`config.mk`:
```
export PLATFORM = ihp-sg13g2
export DESIGN_NAME = mux4_rr_sel_ctrl
export DESIGN_NICKNAME = d
export VERILOG_FILES = /design/src/rtl/mux4_sel_pkg.sv /design/src/rtl/mux4_rr_pick.sv /design/src/rtl/mux4_rr_sel_ctrl.sv
export SDC_FILE = /design/constraint.sdc
export NUM_CORES = 1
export LEC_CHECK = 0
export BUFFER_PORTS_ARGS = -buffer_cell sg13g2_buf_2
export CORE_UTILIZATION = 30
export CTS_BUF_LIST = sg13g2_buf_4 sg13g2_buf_8
export DETAILED_ROUTE_END_ITERATION = 6
export PLACE_DENSITY = 0.54
export SETUP_SLACK_MARGIN = 0.4
export SLEW_MARGIN = 25
export SYNTH_ARGS = -nofsm -noshare
export SYNTH_HDL_FRONTEND = slang
export SYNTH_HIERARCHICAL = 1
export SYNTH_SLANG_ARGS = --single-unit
export TNS_END_PERCENT = 5
```
`constraint.sdc`:
```
create_clock -name clk -period 3.7 [get_ports clk]
set_clock_uncertainty 0.15 [all_clocks]
set_input_delay 0.37 -clock clk [delete_from_list [all_inputs] [get_ports clk]]
set_output_delay 0.37 -clock clk [all_outputs]
set_load 0.01 [all_outputs]
```
`src/rtl/mux4_sel_pkg.sv`:
```
// Shared types and the round-robin pick function for the Mux4x1 select controller.
package mux4_sel_pkg;

    typedef enum logic [1:0] {IDLE, SETTLE, GRANT} state_t;

    typedef logic [1:0] ch_t;

    localparam int CNT_W = 4;

    // First set request scanning ptr, ptr+1, ... with natural 2-bit wrap.
    function automatic ch_t rr_pick(input logic [3:0] req, input ch_t ptr);
        ch_t  pick;
        ch_t  idx;
        logic found;
        pick  = ptr;
        found = 1'b0;
        for (int i = 0; i < 4; i++) begin
            idx = ptr + ch_t'(i);
            if (!found && req[idx]) begin
                pick  = idx;
                found = 1'b1;
            end
        end
        return pick;
    endfunction

endpackage

```
`src/rtl/mux4_rr_pick.sv`:
```
// Combinational rotate-priority encoder: request vector plus pointer to winning channel.
module mux4_rr_pick
    import mux4_sel_pkg::*;
(
    input  logic [3:0] req,
    input  ch_t        ptr,
    output ch_t        ch,
    output logic       hit
);

    assign ch  = rr_pick(req, ptr);
    assign hit = |req;

endmodule

```
`src/rtl/mux4_rr_sel_ctrl.sv`:
```
// Round-robin select controller and sample stream for the 4:1 mux.
// Optional MUX_SEL_LOCK_EN adds a lock input that holds the grant past DWELL samples.
module mux4_rr_sel_ctrl
    import mux4_sel_pkg::*;
#(
    parameter int DWELL = 4
) (
    input  logic       clk,
    input  logic       rst_n,
    input  logic [3:0] req,
    input  logic       mux_y,
    output logic       s0,
    output logic       s1,
    output logic [3:0] gnt,
    output logic       dout,
    output logic [1:0] dout_ch,
    output logic       dout_valid,
    input  logic       dout_ready
`ifdef MUX_SEL_LOCK_EN
    ,
    input  logic       lock
`endif
);

    localparam logic [CNT_W-1:0] DWELL_C = CNT_W'(DWELL);

    state_t           state, state_nxt;
    ch_t              ch, ptr, pick_ch;
    logic             pick_hit;
    logic [CNT_W-1:0] cnt, cnt_inc;
    logic             fire, dwell_done, grant_exit, lock_hold;

`ifdef MUX_SEL_LOCK_EN
    assign lock_hold = lock;
`else
    assign lock_hold = 1'b0;
`endif

    mux4_rr_pick u_pick (
        .req (req),
        .ptr (ptr),
        .ch  (pick_ch),
        .hit (pick_hit)
    );

    // Selects come straight from the registered channel, so they hold through IDLE.
    assign s0 = ch[1];
    assign s1 = ch[0];

    assign cnt_inc    = cnt + CNT_W'(1);
    assign fire       = (state == GRANT) && req[ch] && (!dout_valid || dout_ready);
    assign dwell_done = fire && (cnt_inc >= DWELL_C) && !lock_hold;
    assign grant_exit = (state == GRANT) && (!req[ch] || dwell_done);

    always_ff @(posedge clk or negedge rst_n) begin
        if (!rst_n) state <= IDLE;
        else        state <= state_nxt;
    end

    always_comb begin
        state_nxt = state;
        case (state)
            IDLE:    if (pick_hit) state_nxt = SETTLE;
            SETTLE:  state_nxt = GRANT;
            GRANT:   if (grant_exit) state_nxt = IDLE;
            default: state_nxt = IDLE;
        endcase
    end

    // Grant bookkeeping, dwell counter and the output holding register.
    always_ff @(posedge clk or negedge rst_n) begin
        if (!rst_n) begin
            ch         <= '0;
            ptr        <= '0;
            cnt        <= '0;
            gnt        <= '0;
            dout       <= 1'b0;
            dout_ch    <= '0;
            dout_valid <= 1'b0;
        end else begin
            if (state == IDLE && pick_hit) begin
                ch  <= pick_ch;
                gnt <= 4'b0001 << pick_ch;
                cnt <= '0;
            end
            if (fire) begin
                dout       <= mux_y;
                dout_ch    <= ch;
                dout_valid <= 1'b1;
                if (cnt < DWELL_C) cnt <= cnt_inc;
            end else if (dout_ready) begin
                dout_valid <= 1'b0;
            end
            if (grant_exit) begin
                gnt <= '0;
                ptr <= ch + ch_t'(1);
            end
        end
    end

endmodule
```
# ---- Word level (Yosys, flattened, before mapping)
# Index checks and enable logic that the tools add are counted.
dict set report classes {
  n_shift 1
  n_reduce_logical 20
  n_eq_ne 4
  order_cmp 7
  n_mux 26
  add_sub_neg 5
}
# cell n
set op_table {}
lappend op_table {{$mux W4} 5}
lappend op_table {{$lt A2 B3 Y1 const B} 5}
lappend op_table {{$bmux W1 S2} 5}
lappend op_table {{$mux W1} 10}
lappend op_table {{$mux W2} 5}
lappend op_table {{$logic_and A1 B1 Y1} 8}
lappend op_table {{$pmux W2 S3} 1}
lappend op_table {{$logic_not A1 Y1} 5}
lappend op_table {{$add A2 B1 Y2 const B} 2}
lappend op_table {{$add A2 B2 Y2 const B} 2}
lappend op_table {{$add A4 B1 Y4 const B} 1}
lappend op_table {{$ge A4 B3 Y1 const B} 1}
lappend op_table {{$lt A4 B3 Y1 const B} 1}
lappend op_table {{$ne A2 B2 Y1 const B} 2}
lappend op_table {{$reduce_bool A2 Y1} 2}
lappend op_table {{$reduce_or A4 Y1} 1}
lappend op_table {{$shl A1 B2 Y4 const A} 1}
lappend op_table {{$eq A2 B1 Y1 const B} 1}
lappend op_table {{$eq A2 B2 Y1 const B} 1}
lappend op_table {{$logic_not A2 Y1} 1}
lappend op_table {{$logic_or A1 B1 Y1} 2}
lappend op_table {{$reduce_and A2 Y1} 1}
dict set report word_totals {
  elab_cells 71
  regBits 18
}

# ---- Depth between registers and ports, before layout
# Gate-level depths: netlist of run 1.
dict set report logic_depth {
  depth_word 15
  ltp_mapped 7
  ltp_nobuf 6
}

# ---- Hierarchy
# Netlist of run 1, hierarchy kept.
# mod area_each_um2 cells_per_inst seq_area_each_um2 instances
set by_module_without_submodules {}
lappend by_module_without_submodules {mux4_rr_sel_ctrl 1573.1 76 881.8 1}
lappend by_module_without_submodules {mux4_rr_pick 175.9 19 0.0 1}

# ---- Worst setup path after synthesis of run 1
# OpenSTA, ideal clock, no wires.
dict set report synth_path {
  path_kind {input -> register}
  start {input req[1]}
  end {register gnt[0]}
  required_time_ns 3.432
  n_path_buf 1
  arrival_time_ns 1.096
  cell_stages 7
  path_slack_ns 2.336
  cell_sequence {or2_1 -> or3_1 -> inv_1 -> nor3_1 -> buf_1 -> mux2_1 -> and2_1}
}
dict set report synth_via {
  word_cells_on_any_way 34
  classes_between {shift (1); mux (18); reduce/logical (15)}
}
# element line_no
set synth_rtl {}
lappend synth_rtl {{start: declaration} mux4_rr_sel_ctrl.sv:10} ;# input logic [3:0] req,
lappend synth_rtl {{$reduce_or A4 Y1} mux4_rr_pick.sv:12} ;# assign hit = |req;
lappend synth_rtl {{net pick_hit} mux4_rr_sel_ctrl.sv:29} ;# logic pick_hit;
lappend synth_rtl {{$logic_and A1 B1 Y1} mux4_rr_sel_ctrl.sv:81} ;# if (state == IDLE && pick_hit) begin
lappend synth_rtl {{$reduce_bool A2 Y1 (no line)} --}
lappend synth_rtl {{end signal: assignment} mux4_rr_sel_ctrl.sv:83} ;# gnt <= 4'b0001 << pick_ch;
lappend synth_rtl {{end: declaration} mux4_rr_sel_ctrl.sv:14} ;# output logic [3:0] gnt,
# The timed path passes the listed nets, and every way through them passes these cells. The select of a mux whose other input is x is not followed.
# A chain may end at the register's enable or synchronous reset.

# ---- Final worst setup path of run 1
dict set report layout_path {
  start {input req[1]}
  end {register gnt[2]}
}
# The elaborated chain is that of the path after synthesis.

==> key figures, run 1 <==
Placed design
  – DPL Wire Length: approximately 2.2 mm
  – IO Port Bufs: 17
  – Placed insts: 114
  – GPL Wtd Cong: 0.452

CTS
  – Clk sink count: 18
  – CTS buffer count: 5
  – Clk slew on worst S/H paths: 40 ps
  – # hold bufs at CTS: 0
  – CTS tree: done
  – Worst-Skew Late Latency: between 150 and 200 ps
  – CTS Buffer Depth: 2
  – H-tree levels: 2
  – Setup bufs post-CTS: 0
  – PostCTS Resize Cnt: 0
  – Root Driver: buf_4

Setup path
  – CP max stage cell: buf_1
  – Flop-to-flop setup slack: roughly 2300 ps
  – Critical path's top delay family: simple AND/OR/NAND/NOR gates
  – Req. time, crit path: between 3000 and 4000 ps
  – Worst setup EP type: register
  – Worst-case reg-to-reg path depth: 4
  – CP peak stage delay: around 230 ps
  – Worst Setup SP: req[1]
  – Critical path launch point type: primary input
  – Buf+Inv Stages, Crit Path: 3
  – Reg2Reg Launch Point: cnt[0]
  – WP data arrival: between 1000 and 1500 ps
  – Critical path class: in2reg
  – Worst setup path end: gnt[2]
  – CP cell instances: buf_2 > or2_1 > or3_1 > inv_1 > nor3_1 > buf_1 > mux2_1 > and2_1
  – Number of stages on the worst setup path: 8
  – Critical path fanouts, max: 7
  – R2r endpoint: ptr[1]

Pwr
  – Combinational group share of total power: 0.331
  – P_leak: around 0.22 uW
  – Clk pwr share: 0.129
  – Seq pwr share: 0.539
  – PD cells: between 300 and 400 nW/um^2
  – Net Sw Frac: 0.253
  – P_sw: about 190 uW
  – Cell Int Power: about 560 uW
  – Worst VDD drop: between 1000 and 1500 uV

Route
  – Routed via count: 720
  – Metal4 WL: 26 um
  – Vias/cell: between 5 and 6
  – Metal2 WL: around 1.6 mm
  – Post-DR wirelength/cell: roughly 23 um
  – Routed wire length: 2.82 mm
  – # DRC: 0
  – DR pass1 iterations: 4
  – Initial DRC Count: 53
  – Wire length on Metal3: 1.20 mm
  – Number of antenna-violating nets in the routed design: 0

GRT
  – GR Overflow Total: 0
  – Vias in the first global route: 740
  – Largest net degree at the start of global routing: 9
  – First-pass GRT wire length: 4.67 mm
  – Initial antenna violation count: 0
  – Total GRT Usage: 0.0353

Cells and area
  – Final net count: between 100 and 150
  – Register area: just under 900 sq um
  – Antenna diodes: 0
  – Non-Filler Instances: roughly 120
  – Area of the multi-input gates: around 800 sq um
  – Share of cells above drive strength 1: 0.215
  – Area Growth Syn to Fin: 13.5%
  – Fillers: ~360

Logic synthesis
  – Synthesized instance count: 95
  – Synth warn: 4
  – Sequential cell area fraction in the yosys report: 0.504
  – Post-synth top cells: dfrbpq_1, mux2_1, inv_1, o21ai_1
  – Synth Register Bits: 18
  – Largest cells by area after synthesis: dfrbpq_1, mux2_1, o21ai_1
  – Distinct cells, synth: 29
  – Synth area leader: dfrbpq_1
  – Ys flop type: dfrbpq_1
  – Cell Area, Synth: approximately 1700 sq um
  – Syn_area_per_cell: approximately 18 sq um
  – Top-count cell post-synth: dfrbpq_1
  – Post-synthesis net count: around 100
  – Yosys top cell area share: 0.504

Status
  – Outcome: complete, no violations

Timing
  – Final period utilization: 0.393
  – Slew Limit Fails: 0
  – RSZ-0062 raised after global routing: no
  – Max Clk Rate: roughly 690 MHz
  – Final-report setup violation count: 0
  – TNS Setup: 0 ps
  – Max-fanout violation count: 0
  – Tmin final: 1450 ps
  – Final Hold Viols: 0
  – Slew Limit Headroom: 0.837
  – Worst-margin pin slew: 409 ps

Floorplan
  – FP Rows: 19
  – Die Y: 111 um
  – Die area: approximately 12000 sq um
  – Taps Inserted: 0
  – IO Pins: 18
  – Initial core utilization: 0.321
  – Core area: between 5000 and 6000 sq um
  – Die Span X: roughly 110 um

Worst hold path
  – Hold/Removal Path Class: reg2reg
  – Hold_sp: cnt[3]

Run
  – Max-cap violations: 0
==> power by group through the flow <==
stage / logic [uW] / registers, uW / clock network, uW
after CTS: 254 / 408 / 101
after floorplan: 187 / 409 / 0
after detailed placement: 253 / 411 / 0
after global routing: 278 / 415 / 111
final: 250 / 407 / 97.6
after global placement: 252 / 410 / 0
==> cell type report <==
class | instances | area share
Clock buffer | 5 | 0.0366
Clock inverter | 2 | 0.00548
Inverter | 7 | 0.0192
Multi-Input combinational cell | 68 | 0.402
Sequential cell | 18 | 0.444
Timing Repair Buffer | 21 | 0.0923
==> per-layer routing <==
metal,global-route usage,part of all wire,vias up
Metal5,0,0,-
Metal4,0,0.0092,0
Metal3,0.0541,0.43,10
Metal2,0.0918,0.56,309
Metal1,-,-,401
==> flip-flops by register name (all words and copies together), names as in the netlist <==
register and flops:
cnt 4, ch 2, dout_ch 2, ptr 2, dout 1, state 2
dout_valid 1, gnt 4
==> worst reg2reg max path, stage by stage, from the launching register on <==
cell	delay, ps
dfrbpq_1	240
and4_1	170
a221oi_1	70
a221oi_1	380
mux2_1	240
==> stage by stage <==
stage          setup slack [ps]   util  instance area, sq um  hold WS, ps  total power (uW)
6_report                   2250  0.364                  1980          139               754
3_3_place_gp               2100  0.349                  1900          140               662
4_1_cts                    2250  0.364                  1980          144               763
3_5_place_dp               2060  0.349                  1900          134               664
5_1_grt                    2180  0.364                  1980          162               804
2_1_floorplan              2340      -                  1750          116               596
==> cells by family after synthesis <==
logic type | Yosys count | synth area share
mux | 12 | 0.136
simple gates | 39 | 0.215
compound gates | 15 | 0.0892
flops | 18 | 0.504
xor+xnor | 2 | 0.0166
buf+inv | 9 | 0.0394
==> cell usage in the layout (no fill, tap or decap), types with 2 or more instances in the layout <==
cell type and count:
a21oi_1 3, nand3b_1 3, nand2_1 3, buf_4 5, nand2b_1 4, o21ai_1 7
dfrbpq_1 18, a22oi_1 2, inv_1 9, buf_2 17, nor2b_1 6, and2_1 6
nand3_1 2, nor2_1 5, a221oi_1 3, buf_1 4, mux2_1 11
==> how the worst min path moves through the flow <==
stage | depth (start not counted) | slack (ps) | end
2_1_floorplan | 1 | 120 | cnt[3]
3_3_place_gp | 1 | 140 | cnt[3]
3_5_place_dp | 1 | 130 | cnt[3]
4_1_cts | 1 | 140 | cnt[3]
5_1_grt | 1 | 160 | cnt[3]
6_report | 1 | 140 | cnt[3]
No activity file was read; power rests on OpenSTA's default activity.
==> inputs of run 2 (changes only) <==
==> constraint.sdc (replaced) <==
create_clock -name clk -period 1.38 [get_ports clk]
set_clock_uncertainty 0.15 [all_clocks]
set_input_delay 0.138 -clock clk [delete_from_list [all_inputs] [get_ports clk]]
set_output_delay 0.138 -clock clk [all_outputs]
set_load 0.01 [all_outputs]
==> run 2 against run 1 <==
  * Clock power rose to 2.8 times the previous value
  * First-iteration DRC count down 13%
  * Cell count up 9.1%
  * Critical path type is now reg2reg
  * Highest routed layer unchanged
==> key figures, run 2 (synthesized netlist as in run 1, its figures left out) <==
Timing
  – Final Hold Viols: 0
  – Final-report setup violation count: 0
  – Worst-margin pin slew: roughly 250 ps
  – Final period utilization: 0.879
  – TNS Setup: 0 ps
  – Max Clk Rate: 825 MHz
  – Slew Limit Fails: 0
  – Slew Limit Headroom: 0.901
  – Tmin final: 1210 ps
  – RSZ-0062 raised after global routing: yes
  – Max-fanout violation count: 0

Floorplan
  – IO Pins: 18
  – Die Y: around 110 um
  – Initial core utilization: 0.321
  – Taps Inserted: 0
  – Die Span X: between 100 and 150 um
  – Core area: between 5000 and 6000 sq um
  – FP Rows: 19
  – Die area: about 12000 sq um

Route
  – Post-DR wirelength/cell: ~24 um
  – Initial DRC Count: 46
  – Routed via count: 753
  – # DRC: 0
  – Routed wire length: ~3.2 mm
  – DR pass1 iterations: 4
  – Number of antenna-violating nets in the routed design: 0
  – Vias/cell: ~5.7

GRT
  – First-pass GRT wire length: just under 5 mm
  – Initial antenna violation count: 0
  – GR Overflow Total: 0
  – Largest net degree at the start of global routing: 9
  – Vias in the first global route: ~790
  – Total GRT Usage: 0.0380

Placed design
  – GPL Wtd Cong: roughly 0.45
  – IO Port Bufs: 17
  – DPL Wire Length: ~2.4 mm

Setup path
  – Reg2Reg Launch Point: ptr[0]
  – Worst setup EP type: register
  – Critical path fanouts, max: 5
  – Req. time, crit path: between 1000 and 1500 ps
  – Critical path launch point type: register
  – Worst Setup SP: ptr[0]
  – Critical path class: reg2reg
  – WP data arrival: 1140 ps

CTS
  – Worst-Skew Late Latency: around 190 ps
  – CTS tree: done
  – Clk sink count: 18
  – CTS buffer count: 5
  – Clk slew on worst S/H paths: roughly 50 ps
  – H-tree levels: 2
  – CTS Buffer Depth: 2
  – Root Driver: buf_4

Worst hold path
  – Hold/Removal Path Class: in2reg
  – Hold_sp: dout_ready

Cells and area
  – Final Util: 0.387
  – Most frequent cells in the layout: buf_2, dfrbpq_1, mux2_1
  – Antenna diodes: 0
  – Share of cells above drive strength 1: 0.288
  – Commonest non-fill, non-tap cell in the layout: buf_2
  – Final net count: ~140
  – Regs by FF count: cnt (4), gnt (4)
  – Area Growth Syn to Fin: 20.6%

Pwr
  – P_leak: about 0.22 uW
  – PD cells: approximately 1000 nW/um^2
  – Worst VDD drop: between 5000 and 6000 uV

Run
  – Max-cap violations: 0

Status
  – Outcome: complete, no violations
## run 2: cell types whose count changed in the layout (fill, tap and decap cells not counted), sizes merged
cell	before	now
inv	9	10
buf	26	35
dlygate4sd3	0	1
## run 2: repair_timing
item                       CTS  global route
hold endpoints to repair     1             0
hold buffers                 1             0
pin swaps                    4             2
gates resized for setup      3             2
setup endpoints to repair   18            17
setup buffers                5             0
## run 2: final cells by class
cell class	instances	area [sq um]
Multi-Input combinational cell	68	813
Sequential cell	18	891
Timing Repair Buffer	31	279
Inverter	7	38.1
Clock buffer	5	72.6
Clock inverter	3	16.3
Fill cell	351	3340
## run 2: stage by stage
stage	hold slack [ps]	total power [uW]	instance area, sq um	instances	worst slack (ps)
after global routing	39.8	2250	2110	132	91.2
after global placement	131	1810	1940	118	137
after CTS	25.1	2140	2100	132	179
after floorplan	85.0	1610	1760	95	229
final	30.1	2130	2110	132	167
after detailed placement	135	1820	1940	118	119
## run 2: critical path, stage by stage (launching register included)
cell and delay [ps]:
dfrbpq_2 210, nor2b_2 110, o21ai_1 60, a221oi_1 140, buf_2 130, nor2b_1 100
mux2_1 110, and2_1 90
## run 2: report_power, final
group / switching [uW] / total (uW) / internal, uW
Clock: 131 / 270 / 140
Sequential: 118 / 1110 / 992
Combinational: 307 / 747 / 440
Total: 556 / 2130 / 1570
## run 2: layer usage
metal   global-route usage  vias up  routed length [um]
Metal5                   0        -                   0
Metal4                   0        0                   6
Metal3              0.0549        2                1290
Metal2               0.103      331                1900
Metal1                   -      420                   -
## run 2: worst paths after layout
| check | end | slack (ps) | depth (start not counted) |
|---|---|---|---|
| max | gnt[1] | 170 | 7 |
| min | dout_valid | 30 | 3 |
| max reg2reg | gnt[1] | 170 | 7 |
| min reg2reg | cnt[3] | 150 | 1 |
| max in group asynchronous | dout_ch[1] | 770 | 2 |
| min in group asynchronous | ptr[1] | 40 | 1 |
